$ cat config.mk
export PLATFORM = asap7
export DESIGN_NAME = simple_spi_slave
export DESIGN_NICKNAME = d
export VERILOG_FILES = /design/src/rtl/simple_spi_slave_pkg.sv /design/src/rtl/spi_sync_edge.sv /design/src/rtl/simple_spi_slave.sv
export SDC_FILE = /design/constraint.sdc
export NUM_CORES = 1
export LEC_CHECK = 0
export ABC_AREA = 0
export ABC_CLOCK_PERIOD_IN_PS = 243
export BUFFER_PORTS_ARGS = -buffer_cell BUFx3_ASAP7_75t_R
export CAP_MARGIN = 20
export CORE_MARGIN = 2
export CORE_UTILIZATION = 58
export CORNER = BC
export CTS_CLUSTER_SIZE = 40
export DETAILED_ROUTE_END_ITERATION = 10
export GPL_TIMING_DRIVEN = 0
export PLACE_DENSITY = 0.87
export SETUP_SLACK_MARGIN = 10.0
export SYNTH_ARGS = -nofsm -noshare
export SYNTH_HDL_FRONTEND = slang
export SYNTH_SLANG_ARGS = --single-unit
$ cat constraint.sdc
# times in ps, capacitances in fF
create_clock -name clk_i -period 243 [get_ports clk_i]
set_input_delay 36.45 -clock clk_i [delete_from_list [all_inputs] [get_ports clk_i]]
set_output_delay 36.45 -clock clk_i [all_outputs]
set_load 5 [all_outputs]
$ cat src/rtl/simple_spi_slave_pkg.sv
// rtl/simple_spi_slave_pkg.sv - shared types and constants for the SPI target
// Purpose: byte type, FSM state encoding and the default idle TX byte.
// Ports: none (package).
package simple_spi_slave_pkg;

    typedef logic [7:0] byte_t;
    typedef logic [1:0] state_t;

    localparam state_t ST_IDLE  = 2'd0;
    localparam state_t ST_LOAD  = 2'd1;
    localparam state_t ST_SHIFT = 2'd2;

    localparam byte_t TX_IDLE_DEFAULT = 8'hFF;

endpackage

$ cat src/rtl/spi_sync_edge.sv
// rtl/spi_sync_edge.sv - multi-stage input synchronizer with rise/fall detect
// Purpose: brings an asynchronous pin into the clk_i domain and flags edges.
// Ports:
//   clk_i   in   system clock
//   d_i     in   asynchronous input
//   q_o     out  synchronized level
//   rise_o  out  one-cycle pulse on a synchronized 0->1 transition
//   fall_o  out  one-cycle pulse on a synchronized 1->0 transition
module spi_sync_edge #(
    parameter int STAGES = 2
) (
    input  logic clk_i,
    input  logic d_i,
    output logic q_o,
    output logic rise_o,
    output logic fall_o
);

    logic [STAGES-1:0] sync_q;
    logic [STAGES-1:0] sync_d;
    logic              prev_q;
    logic              prev_d;

    always_comb begin
        sync_d = {sync_q[STAGES-2:0], d_i};
        prev_d = sync_q[STAGES-1];
    end

    // No reset on purpose: the chain must keep tracking the pin through a
    // reset, so that a reset taken while ss_n is already low does not show
    // up afterwards as a fresh falling edge (which would start a bogus frame).
    always_ff @(posedge clk_i) begin
        sync_q <= sync_d;
        prev_q <= prev_d;
    end

    assign q_o    = sync_q[STAGES-1];
    assign rise_o = sync_q[STAGES-1] & ~prev_q;
    assign fall_o = ~sync_q[STAGES-1] & prev_q;

endmodule

$ cat src/rtl/simple_spi_slave.sv
// rtl/simple_spi_slave.sv - oversampling SPI target with 1-entry TX buffer
// Purpose: samples sck/ss_n/mosi on clk_i, shifts 8-bit frames in and out.
// Optional build macro: SPI_SLV_LSB_FIRST_EN (LSB-first shifting on miso and mosi).
// Ports:
//   clk_i, rst_i                 clock, synchronous active-high reset
//   cpol_i, cpha_i               SPI mode, latched at ss_n fall
//   sck_i, ss_n_i, mosi_i        asynchronous SPI pins from the master
//   miso_o, miso_oe_o            slave data out and its output enable
//   tx_data_i/valid_i/ready_o    host byte into the 1-entry TX buffer
//   rx_data_o, rx_valid_o        last received byte and its update pulse
//   underrun_o                   pulse when TX_IDLE is loaded from an empty buffer
//   busy_o                       FSM not idle
module simple_spi_slave
    import simple_spi_slave_pkg::*;
#(
    parameter int    SYNC_STAGES = 2,
    parameter byte_t TX_IDLE     = TX_IDLE_DEFAULT
) (
    input  logic       clk_i,
    input  logic       rst_i,
    input  logic       cpol_i,
    input  logic       cpha_i,
    input  logic       sck_i,
    input  logic       ss_n_i,
    input  logic       mosi_i,
    output logic       miso_o,
    output logic       miso_oe_o,
    input  logic [7:0] tx_data_i,
    input  logic       tx_valid_i,
    output logic       tx_ready_o,
    output logic [7:0] rx_data_o,
    output logic       rx_valid_o,
    output logic       underrun_o,
    output logic       busy_o
);

`ifdef SPI_SLV_LSB_FIRST_EN
    function automatic logic out_bit(input byte_t b);
        return b[0];
    endfunction
    function automatic byte_t out_shift(input byte_t b);
        return {1'b0, b[7:1]};
    endfunction
    function automatic byte_t in_shift(input byte_t r, input logic m);
        return {m, r[7:1]};
    endfunction
`else
    function automatic logic out_bit(input byte_t b);
        return b[7];
    endfunction
    function automatic byte_t out_shift(input byte_t b);
        return {b[6:0], 1'b0};
    endfunction
    function automatic byte_t in_shift(input byte_t r, input logic m);
        return {r[6:0], m};
    endfunction
`endif

    logic sck_s, sck_rise, sck_fall;
    logic ss_s, ss_rise, ss_fall;
    logic mosi_s, mosi_rise, mosi_fall;

    spi_sync_edge #(.STAGES(SYNC_STAGES)) u_sync_sck (
        .clk_i (clk_i), .d_i (sck_i), .q_o (sck_s), .rise_o (sck_rise), .fall_o (sck_fall)
    );
    spi_sync_edge #(.STAGES(SYNC_STAGES)) u_sync_ss (
        .clk_i (clk_i), .d_i (ss_n_i), .q_o (ss_s), .rise_o (ss_rise), .fall_o (ss_fall)
    );
    spi_sync_edge #(.STAGES(SYNC_STAGES)) u_sync_mosi (
        .clk_i (clk_i), .d_i (mosi_i), .q_o (mosi_s), .rise_o (mosi_rise), .fall_o (mosi_fall)
    );

    logic unused_sync;
    assign unused_sync = sck_s ^ ss_rise ^ mosi_rise ^ mosi_fall;

    state_t     state_q, state_d;
    logic       cpol_q, cpol_d;
    logic       cpha_q, cpha_d;
    byte_t      treg_q, treg_d;
    byte_t      rreg_q, rreg_d;
    logic [2:0] bcnt_q, bcnt_d;
    logic       reload_q, reload_d;
    logic       miso_q, miso_d;
    logic       oe_q, oe_d;
    byte_t      rx_data_q, rx_data_d;
    logic       rx_valid_q, rx_valid_d;
    logic       underrun_q, underrun_d;
    byte_t      buf_q, buf_d;
    logic       buf_full_q, buf_full_d;

    logic       lead_edge, trail_edge, sample_edge, drive_edge;
    logic       do_load, buf_wr;
    byte_t      load_byte;

    assign tx_ready_o = ~buf_full_q & ~rst_i;

    always_comb begin
        state_d    = state_q;
        cpol_d     = cpol_q;
        cpha_d     = cpha_q;
        treg_d     = treg_q;
        rreg_d     = rreg_q;
        bcnt_d     = bcnt_q;
        reload_d   = reload_q;
        miso_d     = miso_q;
        oe_d       = oe_q;
        rx_data_d  = rx_data_q;
        rx_valid_d = 1'b0;
        underrun_d = 1'b0;
        buf_d      = buf_q;
        buf_full_d = buf_full_q;
        do_load    = 1'b0;

        lead_edge   = cpol_q ? sck_fall : sck_rise;
        trail_edge  = cpol_q ? sck_rise : sck_fall;
        sample_edge = cpha_q ? trail_edge : lead_edge;
        drive_edge  = cpha_q ? lead_edge : trail_edge;
        buf_wr      = tx_valid_i & tx_ready_o;
        load_byte   = buf_full_q ? buf_q : TX_IDLE;

        case (state_q)
            ST_IDLE: begin
                if (ss_fall) begin
                    state_d = ST_LOAD;
                    cpol_d  = cpol_i;
                    cpha_d  = cpha_i;
                end
            end
            ST_LOAD: begin
                do_load  = 1'b1;
                bcnt_d   = 3'd7;
                oe_d     = 1'b1;
                reload_d = 1'b0;
                rreg_d   = '0;
                state_d  = ST_SHIFT;
                // cpha=0 must present the first bit before the first sample
                // edge; cpha=1 waits for the first leading edge to drive it.
                if (!cpha_q) begin
                    miso_d = out_bit(load_byte);
                    treg_d = out_shift(load_byte);
                end else begin
                    treg_d = load_byte;
                end
            end
            ST_SHIFT: begin
                if (sample_edge) begin
                    rreg_d = in_shift(rreg_q, mosi_s);
                    bcnt_d = bcnt_q - 3'd1;
                    if (bcnt_q == 3'd0) begin
                        rx_data_d  = in_shift(rreg_q, mosi_s);
                        rx_valid_d = 1'b1;
                        reload_d   = 1'b1;
                    end
                end else if (drive_edge) begin
                    // First drive edge after a completed byte starts the next
                    // one, so back-to-back bytes need no gap on the wire.
                    if (reload_q) begin
                        do_load  = 1'b1;
                        reload_d = 1'b0;
                        miso_d   = out_bit(load_byte);
                        treg_d   = out_shift(load_byte);
                    end else begin
                        miso_d = out_bit(treg_q);
                        treg_d = out_shift(treg_q);
                    end
                end
            end
            default: state_d = ST_IDLE;
        endcase

        // Deselect wins over everything: drop the partial byte and any
        // pending load so the buffer keeps its contents.
        if (state_q != ST_IDLE && ss_s) begin
            state_d    = ST_IDLE;
            oe_d       = 1'b0;
            miso_d     = 1'b0;
            reload_d   = 1'b0;
            rx_data_d  = rx_data_q;
            rx_valid_d = 1'b0;
            do_load    = 1'b0;
        end

        if (do_load) begin
            buf_full_d = 1'b0;
            underrun_d = ~buf_full_q;
        end
        // Only possible when the buffer was empty, so a write racing a load
        // lands in the buffer and the load takes TX_IDLE.
        if (buf_wr) begin
            buf_d      = tx_data_i;
            buf_full_d = 1'b1;
        end
    end

    always_ff @(posedge clk_i) begin
        if (rst_i) begin
            state_q    <= ST_IDLE;
            cpol_q     <= 1'b0;
            cpha_q     <= 1'b0;
            treg_q     <= '0;
            rreg_q     <= '0;
            bcnt_q     <= 3'd7;
            reload_q   <= 1'b0;
            miso_q     <= 1'b0;
            oe_q       <= 1'b0;
            rx_data_q  <= '0;
            rx_valid_q <= 1'b0;
            underrun_q <= 1'b0;
            buf_q      <= '0;
            buf_full_q <= 1'b0;
        end else begin
            state_q    <= state_d;
            cpol_q     <= cpol_d;
            cpha_q     <= cpha_d;
            treg_q     <= treg_d;
            rreg_q     <= rreg_d;
            bcnt_q     <= bcnt_d;
            reload_q   <= reload_d;
            miso_q     <= miso_d;
            oe_q       <= oe_d;
            rx_data_q  <= rx_data_d;
            rx_valid_q <= rx_valid_d;
            underrun_q <= underrun_d;
            buf_q      <= buf_d;
            buf_full_q <= buf_full_d;
        end
    end

    assign miso_o     = miso_q;
    assign miso_oe_o  = oe_q;
    assign rx_data_o  = rx_data_q;
    assign rx_valid_o = rx_valid_q;
    assign underrun_o = underrun_q;
    assign busy_o     = (state_q != ST_IDLE);

endmodule

==> summary.md, run 1 <==
| Metric | Value |
|---|---|
| Initial Utilization | 59.9% |
| Hpwl dp | 470 µm |
| Post-CTS Resized | 0 |
| Critical path capture point type | register |
| Post-synth net total | 278 |
| Clock Skews | 4.31 ps |
| Vias in the first global route | 2,250 |
| Post-Synthesis Cells | 262 |
| DIE WIDTH | 11.7 µm |
| Core area | 58.0 µm² |
| Synth Warn # | 1 |
| Final Hold Vio Count | 0 |
| Die span in y | 11.7 µm |
| Fin crit period | 199 ps |
| CTS clk-pin slew, worst paths | 34 ps |
| Fillers | 299 |
| WP data required | 277 ps |
| Post-synthesis register bit count | 52 |
| Worst min-delay path category | input pin to register |
| Largest stage delay, worst path | 49 ps |
| Clock latency on the worst-skew pair | 42 ps |
| CTS tree | done |
| Gpl congestion | 0.527 |
| Post-synth cell types | 31 |
| Lkg Pwr | 25.4 nW |
| Fin Setup TNS | 0 ps |
| Asr flop ratio synth | 0% |
| Sink Count | 52 |
| Synth Cell Area | 34.7 µm² |
| Max frequency | 5.02 GHz |
| Total track usage | 5.53% |
| Post-Syn Area per Cell | 0.132 µm² |
| RSZ-0062 raised after global routing | false |
| Pwr/cell area | 16,200 nW/µm² |
| GRT overflow | 0 |
| Depth of the CTS H-tree | 2 |
| Worst Path Buf+Inv | 3 |
| Clock Root Buffer | BUFx2 |
| Share of cells above drive strength 1 | 35.3% |
| Antenna cells | 0 |
| DR pass1 iterations | 4 |
| Critical path's top delay family | buffers and inverters |
| Slowest cell on the critical path | DFFHQNx1 |
| Hold Slack | 10.2 ps |
| Final setup violation count | 0 |
| ANT nets after route | 0 |
| Sequential area share after synthesis | 43.7% |
| Rows | 28 |
| Routed vias/inst | 6.66 |
| Final slew viol count | 0 |
| CP arrival | 233 ps |
| WL per Instance | 1.73 µm |
| Worst-path fanout max | 10 |
| Via count | 2,392 |
| IO Pins | 30 |
| Setup repair bufs after CTS | 0 |
| Critical-path cell list | BUFx2 > INVx1 > AND2x2 > OR3x1 > BUFx2 > NAND3x1 > OA211x2 |
| Status | finished clean |
| Iter 0 DRT Violations | 91 |
| Max-slew headroom | 83.2% |
| DRC viols | 0 |
| Core Util, Final | 69.4% |
| Startpoint Class | register |
| Total wire length | 621 µm |
| PortBufs | 28 |
| Cell mode on critical path | BUFx2 |
| Slew @ Worst Pin | 53.9 ps |
| # Max-Cap Violations | 0 |
| Final nets | 319 |
| DIE AREA | 138 µm² |
| Top_reg_cell synth | DFFHQNx1 |
| CTS max path bufs | 2 |
| Tcrit/Tclk final | 81.9% |
| WS Path Type | register to register |
| Largest net degree at the start of global routing | 16 |
| Total CTS buffers | 5 |
| First-pass GRT wire length | 1010 µm |
| Worst vdd ir | 4.16 mV |
| Syn-to-layout area delta | 16.0% |
[sequential cells by signal, summed over array words and instances, names as in the netlist, 2 cells and up]
register            count
u_sync_ss.sync_q        2
rx_data_o               8
u_sync_mosi.sync_q      2
state_q                 2
bcnt_q                  3
rreg_q                  7
treg_q                  8
u_sync_sck.sync_q       2
buf_q                   8
[cells in the mapped netlist, types with 3 or more instances]
master / n / area, µm²
OR3x1: 25 / 2.19
INVx1: 28 / 1.22
AND2x2: 15 / 1.31
DFFHQNx1: 52 / 15.2
OR2x2: 8 / 0.700
OR3x2: 6 / 0.612
OAI21x1: 5 / 0.583
NOR2x1: 3 / 0.262
OA21x2: 5 / 0.510
AO21x1: 20 / 1.75
AND3x1: 15 / 1.31
BUFx2: 12 / 0.875
OA211x2: 13 / 1.52
AOI211x1: 3 / 0.525
NAND2x1: 23 / 2.01
AOI21x1: 7 / 0.816
AO221x1: 3 / 0.437
[power by group]
part	leakage [nW]	switching (mW)	internal [mW]
Clock	0.902	0.103	0.111
Combinational	16.3	0.0459	0.0464
Sequential	8.28	0.0114	0.335
[layer usage]
| metal | track usage, % | share of wire (%) | wire (µm) |
|---|---|---|---|
| M3 | 11.1 | 49 | 302 |
| M4 | 2.37 | 9.8 | 61 |
| M7 | 0 | 0 | 0 |
| M6 | 0 | 0 | 0 |
| M2 | 11.8 | 39 | 240 |
| M5 | 1.56 | 2.6 | 16 |
[cell families (layout without fill, tap and decap cells)]
family,count (synthesis),count (layout),share of synthesized area [%]
simple gates,103,103,27.9
flops,52,52,43.7
compound gates,62,62,20.3
buf+inv,42,83,6.64
xor+xnor,3,3,1.47
[area by class of cell]
class,count,area [µm²],share of cell area [%]
Inverter,29,1.28,3.19
Clock buffer,7,1.04,2.57
Tap cell,56,1.63,4.06
Buffer,13,1.02,2.54
Timing Repair Buffer,34,2.89,7.17
Multi-Input combinational cell,168,17.2,42.8
Sequential cell,52,15.2,37.7
[repair_timing]
item                                   4_1_cts  5_1_grt
hold buffers                                 3        3
setup endpoints to repair                    0        0
endpoints found under the hold margin        3        3
[layout by cell type (no fill, tap or decap), types with 2 or more instances in the layout]
master,Yosys,layout
BUFx2,12,23
OA21x2,5,5
AND5x2,2,2
NOR2x1,3,3
AND5x1,2,2
OA211x2,13,13
AO21x1,20,20
OR2x2,8,8
AOI21x1,7,7
AND4x1,2,2
AO32x1,2,2
OR3x2,6,6
OAI21x1,5,5
INVx1,28,28
AOI211x1,3,3
OR3x1,25,25
AOI221x1,2,2
AO221x1,3,3
BUFx3,0,28
AND2x2,15,15
DFFHQNx1,52,52
NAND2x1,23,23
AND3x1,15,15
[per-stage QoR]
stage / area, µm² / power [mW] / cells / setup WS (ps)
2_1_floorplan: 34.7 / 0.430 / 262 / 53.6
5_1_grt: 40.3 / 0.667 / 359 / 36.6
3_5_place_dp: 38.8 / 0.448 / 346 / 46.3
6_report: 40.3 / 0.652 / 359 / 43.9
3_3_place_gp: 38.8 / 0.446 / 346 / 48.4
4_1_cts: 40.0 / 0.651 / 356 / 44.4
[path summary, 6_finish.rpt]
check,slack [ps],endpoint,from,cells past startpoint
max reg2reg,44,buf_full_q$_SDFFE_PP0P_,state_q[0]$_SDFFE_PP0P_,7
max,44,buf_full_q$_SDFFE_PP0P_,state_q[0]$_SDFFE_PP0P_,7
min,10,cpha_q$_SDFFE_PP0P_,cpha_i,2
min reg2reg,30,u_sync_ss.sync_q[1]$_DFF_P_,u_sync_ss.sync_q[0]$_DFF_P_,1
No activity file was read; power rests on OpenSTA's default activity.
==> run 2: changes to the inputs <==
--- a/config.mk
+++ b/config.mk
@@ -6,7 +6,7 @@
 export NUM_CORES = 1
 export LEC_CHECK = 0
 export ABC_AREA = 0
-export ABC_CLOCK_PERIOD_IN_PS = 243
+export ABC_CLOCK_PERIOD_IN_PS = 190
 export BUFFER_PORTS_ARGS = -buffer_cell BUFx3_ASAP7_75t_R
 export CAP_MARGIN = 20
 export CORE_MARGIN = 2
==> constraint.sdc (replaced) <==
# times in ps, capacitances in fF
create_clock -name clk_i -period 190 [get_ports clk_i]
set_input_delay 28.5 -clock clk_i [delete_from_list [all_inputs] [get_ports clk_i]]
set_output_delay 28.5 -clock clk_i [all_outputs]
set_load 5 [all_outputs]
==> summary.md, run 2 (synthesis results as in run 1) <==
| Metric | Value |
|---|---|
| Status | finished clean |
| Largest stage delay, worst path | 54 ps (+5 ps) |
| Most common cell after layout, fill and taps aside | DFFHQNx1 |
| CTS clk-pin slew, worst paths | 37 ps (+3 ps) |
| GRT overflow | 0 (unchanged) |
| CP Launch Point | cpha_q$_SDFFE_PP0P_ |
| # Max-Cap Violations | 0 (unchanged) |
| DIE AREA | 138 µm² (unchanged) |
| Die span in y | 11.7 µm (unchanged) |
| First-pass GRT wire length | 1040 µm (+3.4%) |
| Clock Root Buffer | BUFx2 |
| Routed vias/inst | 6.60 (-0.93%) |
| Hold path depth | 2 (unchanged) |
| IO Pins | 30 (unchanged) |
| WL per Instance | 1.74 µm (+0.35%) |
| WS Path Type | register to register |
| Worst-path fanout max | 5 (-5) |
| Depth of the CTS H-tree | 2 (unchanged) |
| Iter 0 DRT Violations | 69 (-24%) |
| Core Util, Final | 71.9% (+2.5 points) |
| Max frequency | 5.36 GHz (+6.6%) |
| Antenna cells | 0 (unchanged) |
| Total wire length | 644 µm (+3.7%) |
| Final worst slack | 3.29 ps (-40.6 ps) |
| Sink Count | 52 (unchanged) |
| Final setup violation count | 0 (unchanged) |
| Total track usage | 5.72% (+0.19 points) |
| Worst vdd ir | 6.58 mV (+58%) |
| Hpwl dp | 471 µm (+0.15%) |
| Lkg Pwr | 27.1 nW (+6.4%) |
| Largest net degree at the start of global routing | 17 (+1) |
| Via count | 2,449 (+2.4%) |
| Vias in the first global route | 2,224 (-1.2%) |
| Worst R2R End | reload_q$_SDFFE_PP0P_ |
| Critical path capture point type | register |
| Rows | 28 (unchanged) |
| DIE WIDTH | 11.7 µm (unchanged) |
| DRC viols | 0 (unchanged) |
| CTS tree | done |
| Clock Skews | 4.73 ps (+0.422 ps) |
| Slew @ Worst Pin | 52.9 ps (-0.943 ps) |
| Clock latency on the worst-skew pair | 43 ps (about the same) |
| PortBufs | 28 (unchanged) |
| Max-slew headroom | 83.5% (+0.29 points) |
| Syn-to-layout area delta | 20.1% |
| Initial Utilization | 59.9% (unchanged) |
| Most frequent cells in the layout | 50 x DFFHQNx1, 35 x BUFx3, 27 x INVx1 |
| Startpoint Class | register |
| Post-Layout Inst Area | 41.7 µm² (+3.5%) |
| Hold Path Sink | buf_q[6]$_SDFFE_PP0P_ |
| Core area | 58.0 µm² (unchanged) |
| Hold Crit Start | tx_data_i[6] |
| CTS max path bufs | 2 (unchanged) |
| R2R depth | 6 (-1) |
| Slowest cell on the critical path | DFFHQNx1 |
| Worst min-delay path category | input pin to register |
| ANT nets after route | 0 (unchanged) |
| RSZ-0062 raised after global routing | true |
| Reg-to-reg setup timing slack | 3 ps (-41 ps) |
| Final slew viol count | 0 (unchanged) |
| Placed cell areas | 38.9 µm² (+0.26%) |
| Tcrit/Tclk final | 98.3% (+16 points) |
| Total chip power | 0.898 mW (+38%) |
| Total CTS buffers | 5 (unchanged) |
| DR pass1 iterations | 4 (unchanged) |
| Pre-CTS WS | -1.84 ps (-48.2 ps) |
| Gpl congestion | 0.529 (+0.36%) |
| Pwr/cell area | 21,500 nW/µm² (+33%) |
| Final nets | 330 (+3.4%) |
| WP data required | 225 ps (-52 ps) |
| Fin crit period | 187 ps (-12.4 ps) |
| CP arrival | 221 ps (-12 ps) |
| Final Hold Vio Count | 0 (unchanged) |
| R2R Path Start | cpha_q$_SDFFE_PP0P_ |
| Critical-path cell list | XOR2x1 > AND5x2 > OR2x2 > BUFx6f > AND4x2 > AO21x2 |
| Share of cells above drive strength 1 | 38.7% (+3.4 points) |
-- run 2: cell count changes in the layout (fill, tap and decap cells not counted), sizes merged --
cell / change
BUF: +12
-- run 2: worst max path at each step --
stage	endpoint	slack, ps	cells past startpoint
after global routing	reload_q$_SDFFE_PP0P_	-1	6
after floorplan	reload_q$_SDFFE_PP0P_	5	6
after CTS	reload_q$_SDFFE_PP0P_	4	6
final	reload_q$_SDFFE_PP0P_	3	6
after detailed placement	reload_q$_SDFFE_PP0P_	-2	6
after global placement	reload_q$_SDFFE_PP0P_	-0.9	6
-- run 2: where the power goes --
part	internal [mW]	switching, mW
logic	0.0646	0.0609
clock network	0.189	0.140
registers	0.429	0.0143
-- run 2: layout make-up --
class	instances	area (µm²)
Multi-Input combinational cell	168	17.2
Fill cell	300	16.3
Sequential cell	52	15.2
Timing Repair Buffer	45	3.85
Tap cell	56	1.63
Clock buffer	8	1.36
Inverter	29	1.31
Buffer	13	1.11
-- run 2: worst max-delay path, delay by kind of cell (launching register included) --
kind,cells,cell delay [ps]
buffers and inverters,1,14
XOR/XNOR,1,22
flip-flops,1,54
AO/OA/AOI/OAI,1,13
AND/OR/NAND/NOR,3,74
-- run 2: per-stage QoR --
stage	cells	TNS [ps]	hold WS, ps
after CTS	368	0	0.677
final	371	0	2.14
after global routing	371	-3.53	-0.241
after global placement	346	-0.878	28.2
after floorplan	262	0	19.3
after detailed placement	346	-2.04	28.6
-- run 2: layer usage --
metal / part of all wire [%] / routed length (µm) / up-vias / global-route usage (%)
M7: 0 / 0 / - / 0
M3: 48 / 306 / 148 / 11.2
M1: - / - / 1001 / -
M6: 0 / 0 / 0 / 0
M5: 2.5 / 16 / 0 / 1.38
M2: 40 / 255 / 1280 / 12.9
M4: 10 / 66 / 20 / 2.31
-- run 2: what timing repair did --
| action | 4_1_cts | 5_1_grt |
|---|---|---|
| pin swaps | 20 | 19 |
| endpoints found under the hold margin | 3 | 3 |
| endpoints found under the setup margin | 27 | 27 |
| setup buffers | 7 | 0 |
| hold buffers | 6 | 3 |
| gates cloned | 1 | 0 |
| gates resized for setup | 2 | 3 |
==> run 3: changes to the inputs <==
--- a/config.mk
+++ b/config.mk
@@ -9,6 +9,7 @@
 export ABC_CLOCK_PERIOD_IN_PS = 190
 export BUFFER_PORTS_ARGS = -buffer_cell BUFx3_ASAP7_75t_R
 export CAP_MARGIN = 20
+export CORE_ASPECT_RATIO = 0.6
 export CORE_MARGIN = 2
 export CORE_UTILIZATION = 58
 export CORNER = BC
==> summary.md, run 3 (synthesis results as in run 1) <==
| Metric | Value |
|---|---|
| Share of cells above drive strength 1 | 38.5% (-0.27 points) |
| Final slew viol count | 0 (unchanged) |
| First-pass GRT wire length | 1080 µm (+3.2%) |
| Clock Root Buffer | BUFx2 |
| RSZ-0062 raised after global routing | true |
| Final setup violation count | 0 (unchanged) |
| PortBufs | 28 (unchanged) |
| Slew @ Worst Pin | 55.2 ps (+2.30 ps) |
| Final nets | 327 (-0.91%) |
| Routed vias/inst | 7.10 (+7.5%) |
| Total wire length | 655 µm (+1.7%) |
| Status | finished clean |
| Tcrit/Tclk final | 98.3% (about the same) |
| FF+latch area | 15.2 µm² (unchanged) |
| Gpl congestion | 0.546 (+3.1%) |
| # Max-Cap Violations | 0 (unchanged) |
| Sink Count | 52 (unchanged) |
| Worst min-delay path category | input pin to register |
| Total CTS buffers | 5 (unchanged) |
| Fin crit period | 187 ps (-0.0181 ps) |
| DIE WIDTH | 14.0 µm (+19%) |
| Iter 0 DRT Violations | 93 (+35%) |
| Lkg Pwr | 26.3 nW (-2.8%) |
| CTS clk-pin slew, worst paths | 33 ps (-4 ps) |
| Total chip power | 0.778 mW (-13%) |
| Antenna cells | 0 (unchanged) |
| Largest net degree at the start of global routing | 16 (-1) |
| Most common cell after layout, fill and taps aside | DFFHQNx1 |
| Pwr/cell area | 19,200 nW/µm² (-11%) |
| Fillers | 276 (-8.0%) |
| CP arrival | 219 ps (-3 ps) |
| Max-slew headroom | 82.7% (-0.72 points) |
| Die span in y | 9.99 µm (-15%) |
| Multi-input logic area | 17.3 µm² (+0.42%) |
| Initial Utilization | 61.9% (+2.1 points) |
| Most frequent cells in the layout | 50 x DFFHQNx1, 37 x BUFx3, 28 x INVx1 |
| Startpoint Class | register |
| DRC viols | 0 (unchanged) |
| Core area | 56.0 µm² (-3.3%) |
| Vias in the first global route | 2,301 (+3.5%) |
| Critical path capture point type | register |
| IO Pins | 30 (unchanged) |
| Syn-to-layout area delta | 16.6% |
| Clock Skews | 4.25 ps (-0.484 ps) |
| Rows | 21 (-25%) |
| Hpwl dp | 488 µm (+3.7%) |
| Depth of the CTS H-tree | 2 (unchanged) |
| CTS tree | done |
| Total track usage | 5.77% (+0.047 points) |
| DR pass1 iterations | 4 (unchanged) |
| Non-Filler Instances | 354 (-4.6%) |
| Max frequency | 5.36 GHz (about the same) |
| WL per Instance | 1.85 µm (+6.6%) |
| WP data required | 222 ps (-3 ps) |
| Via count | 2,512 (+2.6%) |
| Final Hold Vio Count | 0 (unchanged) |
| Cells after DPL | 332 (-4.0%) |
| DIE AREA | 140 µm² (+1.5%) |
| GRT overflow | 0 (unchanged) |
| Clock latency on the worst-skew pair | 42 ps (about the same) |
| Worst vdd ir | 8.87 mV (+35%) |
| CTS max path bufs | 2 (unchanged) |
| ANT nets after route | 0 (unchanged) |
| WS Path Type | register to register |
| Worst-path fanout max | 8 (+3) |
==> run 3: cell count changes in the layout (fill, tap and decap cells not counted), sizes merged <==
cell | before | now
INV | 29 | 30
BUF | 66 | 62
==> run 3: final timing paths <==
kind,startpoint,endpoint,slack (ps),cells past startpoint
setup reg to reg,cpha_q$_SDFFE_PP0P_,rx_data_o[4]$_SDFFE_PP0P_,3,6
hold / removal,tx_data_i[6],buf_q[6]$_SDFFE_PP0P_,2,2
setup / recovery,cpha_q$_SDFFE_PP0P_,rx_data_o[4]$_SDFFE_PP0P_,3,6
hold reg to reg,u_sync_mosi.sync_q[0]$_DFF_P_,u_sync_mosi.sync_q[1]$_DFF_P_,30,1
==> run 3: final cells by class <==
| class | count | share of cell area, % |
|---|---|---|
| multi-input cells | 168 | 42.8 |
| flip-flops and latches | 52 | 37.5 |
| repair buffers | 42 | 8.86 |
| inverters | 29 | 3.21 |
| well taps | 42 | 3.03 |
| plain buffers | 13 | 2.74 |
| clock buffers | 7 | 1.66 |
| clock inverters | 1 | 0.180 |
==> run 3: report_power, final <==
part | internal, mW | switching [mW] | leakage (nW) | total, mW
Sequential | 0.429 | 0.0144 | 8.37 | 0.443
Clock | 0.0817 | 0.129 | 0.538 | 0.211
Combinational | 0.0632 | 0.0610 | 17.4 | 0.124
==> run 3: per-layer routing <==
| layer | GRT usage, % | wire length [µm] | vias up |
|---|---|---|---|
| M2 | 14.7 | 268 | 1312 |
| M5 | 0.888 | 9 | 2 |
| M7 | 0 | 0 | - |
| M6 | 0 | 0 | 0 |
| M4 | 3.25 | 108 | 21 |
| M1 | - | - | 997 |
| M3 | 9.42 | 268 | 180 |
==> run 3: repair_timing <==
action	4_1_cts	5_1_grt
setup buffers	6	1
pin swaps	5	10
hold buffers	6	0
gates resized for setup	2	3
cloned	1	0
hold endpoints to repair	3	0
endpoints found under the setup margin	25	23
==> run 3: stage by stage <==
stage | worst slack (ps) | cell area, µm² | hold WS, ps | util (%) | TNS [ps]
finish | 3.31 | 40.5 | 2.12 | 72.2 | 0
global route | -1.73 | 40.5 | 0.131 | 72.2 | -2.34
CTS | 5.62 | 40.3 | 2.11 | 71.9 | 0
detailed placement | -2.47 | 38.5 | 28.7 | 68.7 | -3.48
global placement | -2.01 | 38.5 | 28.3 | 68.7 | -2.01
floorplan | 5.24 | 34.8 | 19.3 | - | 0
==> run 3: critical path, cell delays in order (launching register included) <==
cell      delay (ps)
DFFHQNx1          53
XOR2x1            22
AND5x2            29
BUFx3             16
OAI21x1           18
OR3x1             26
NAND2x1           10
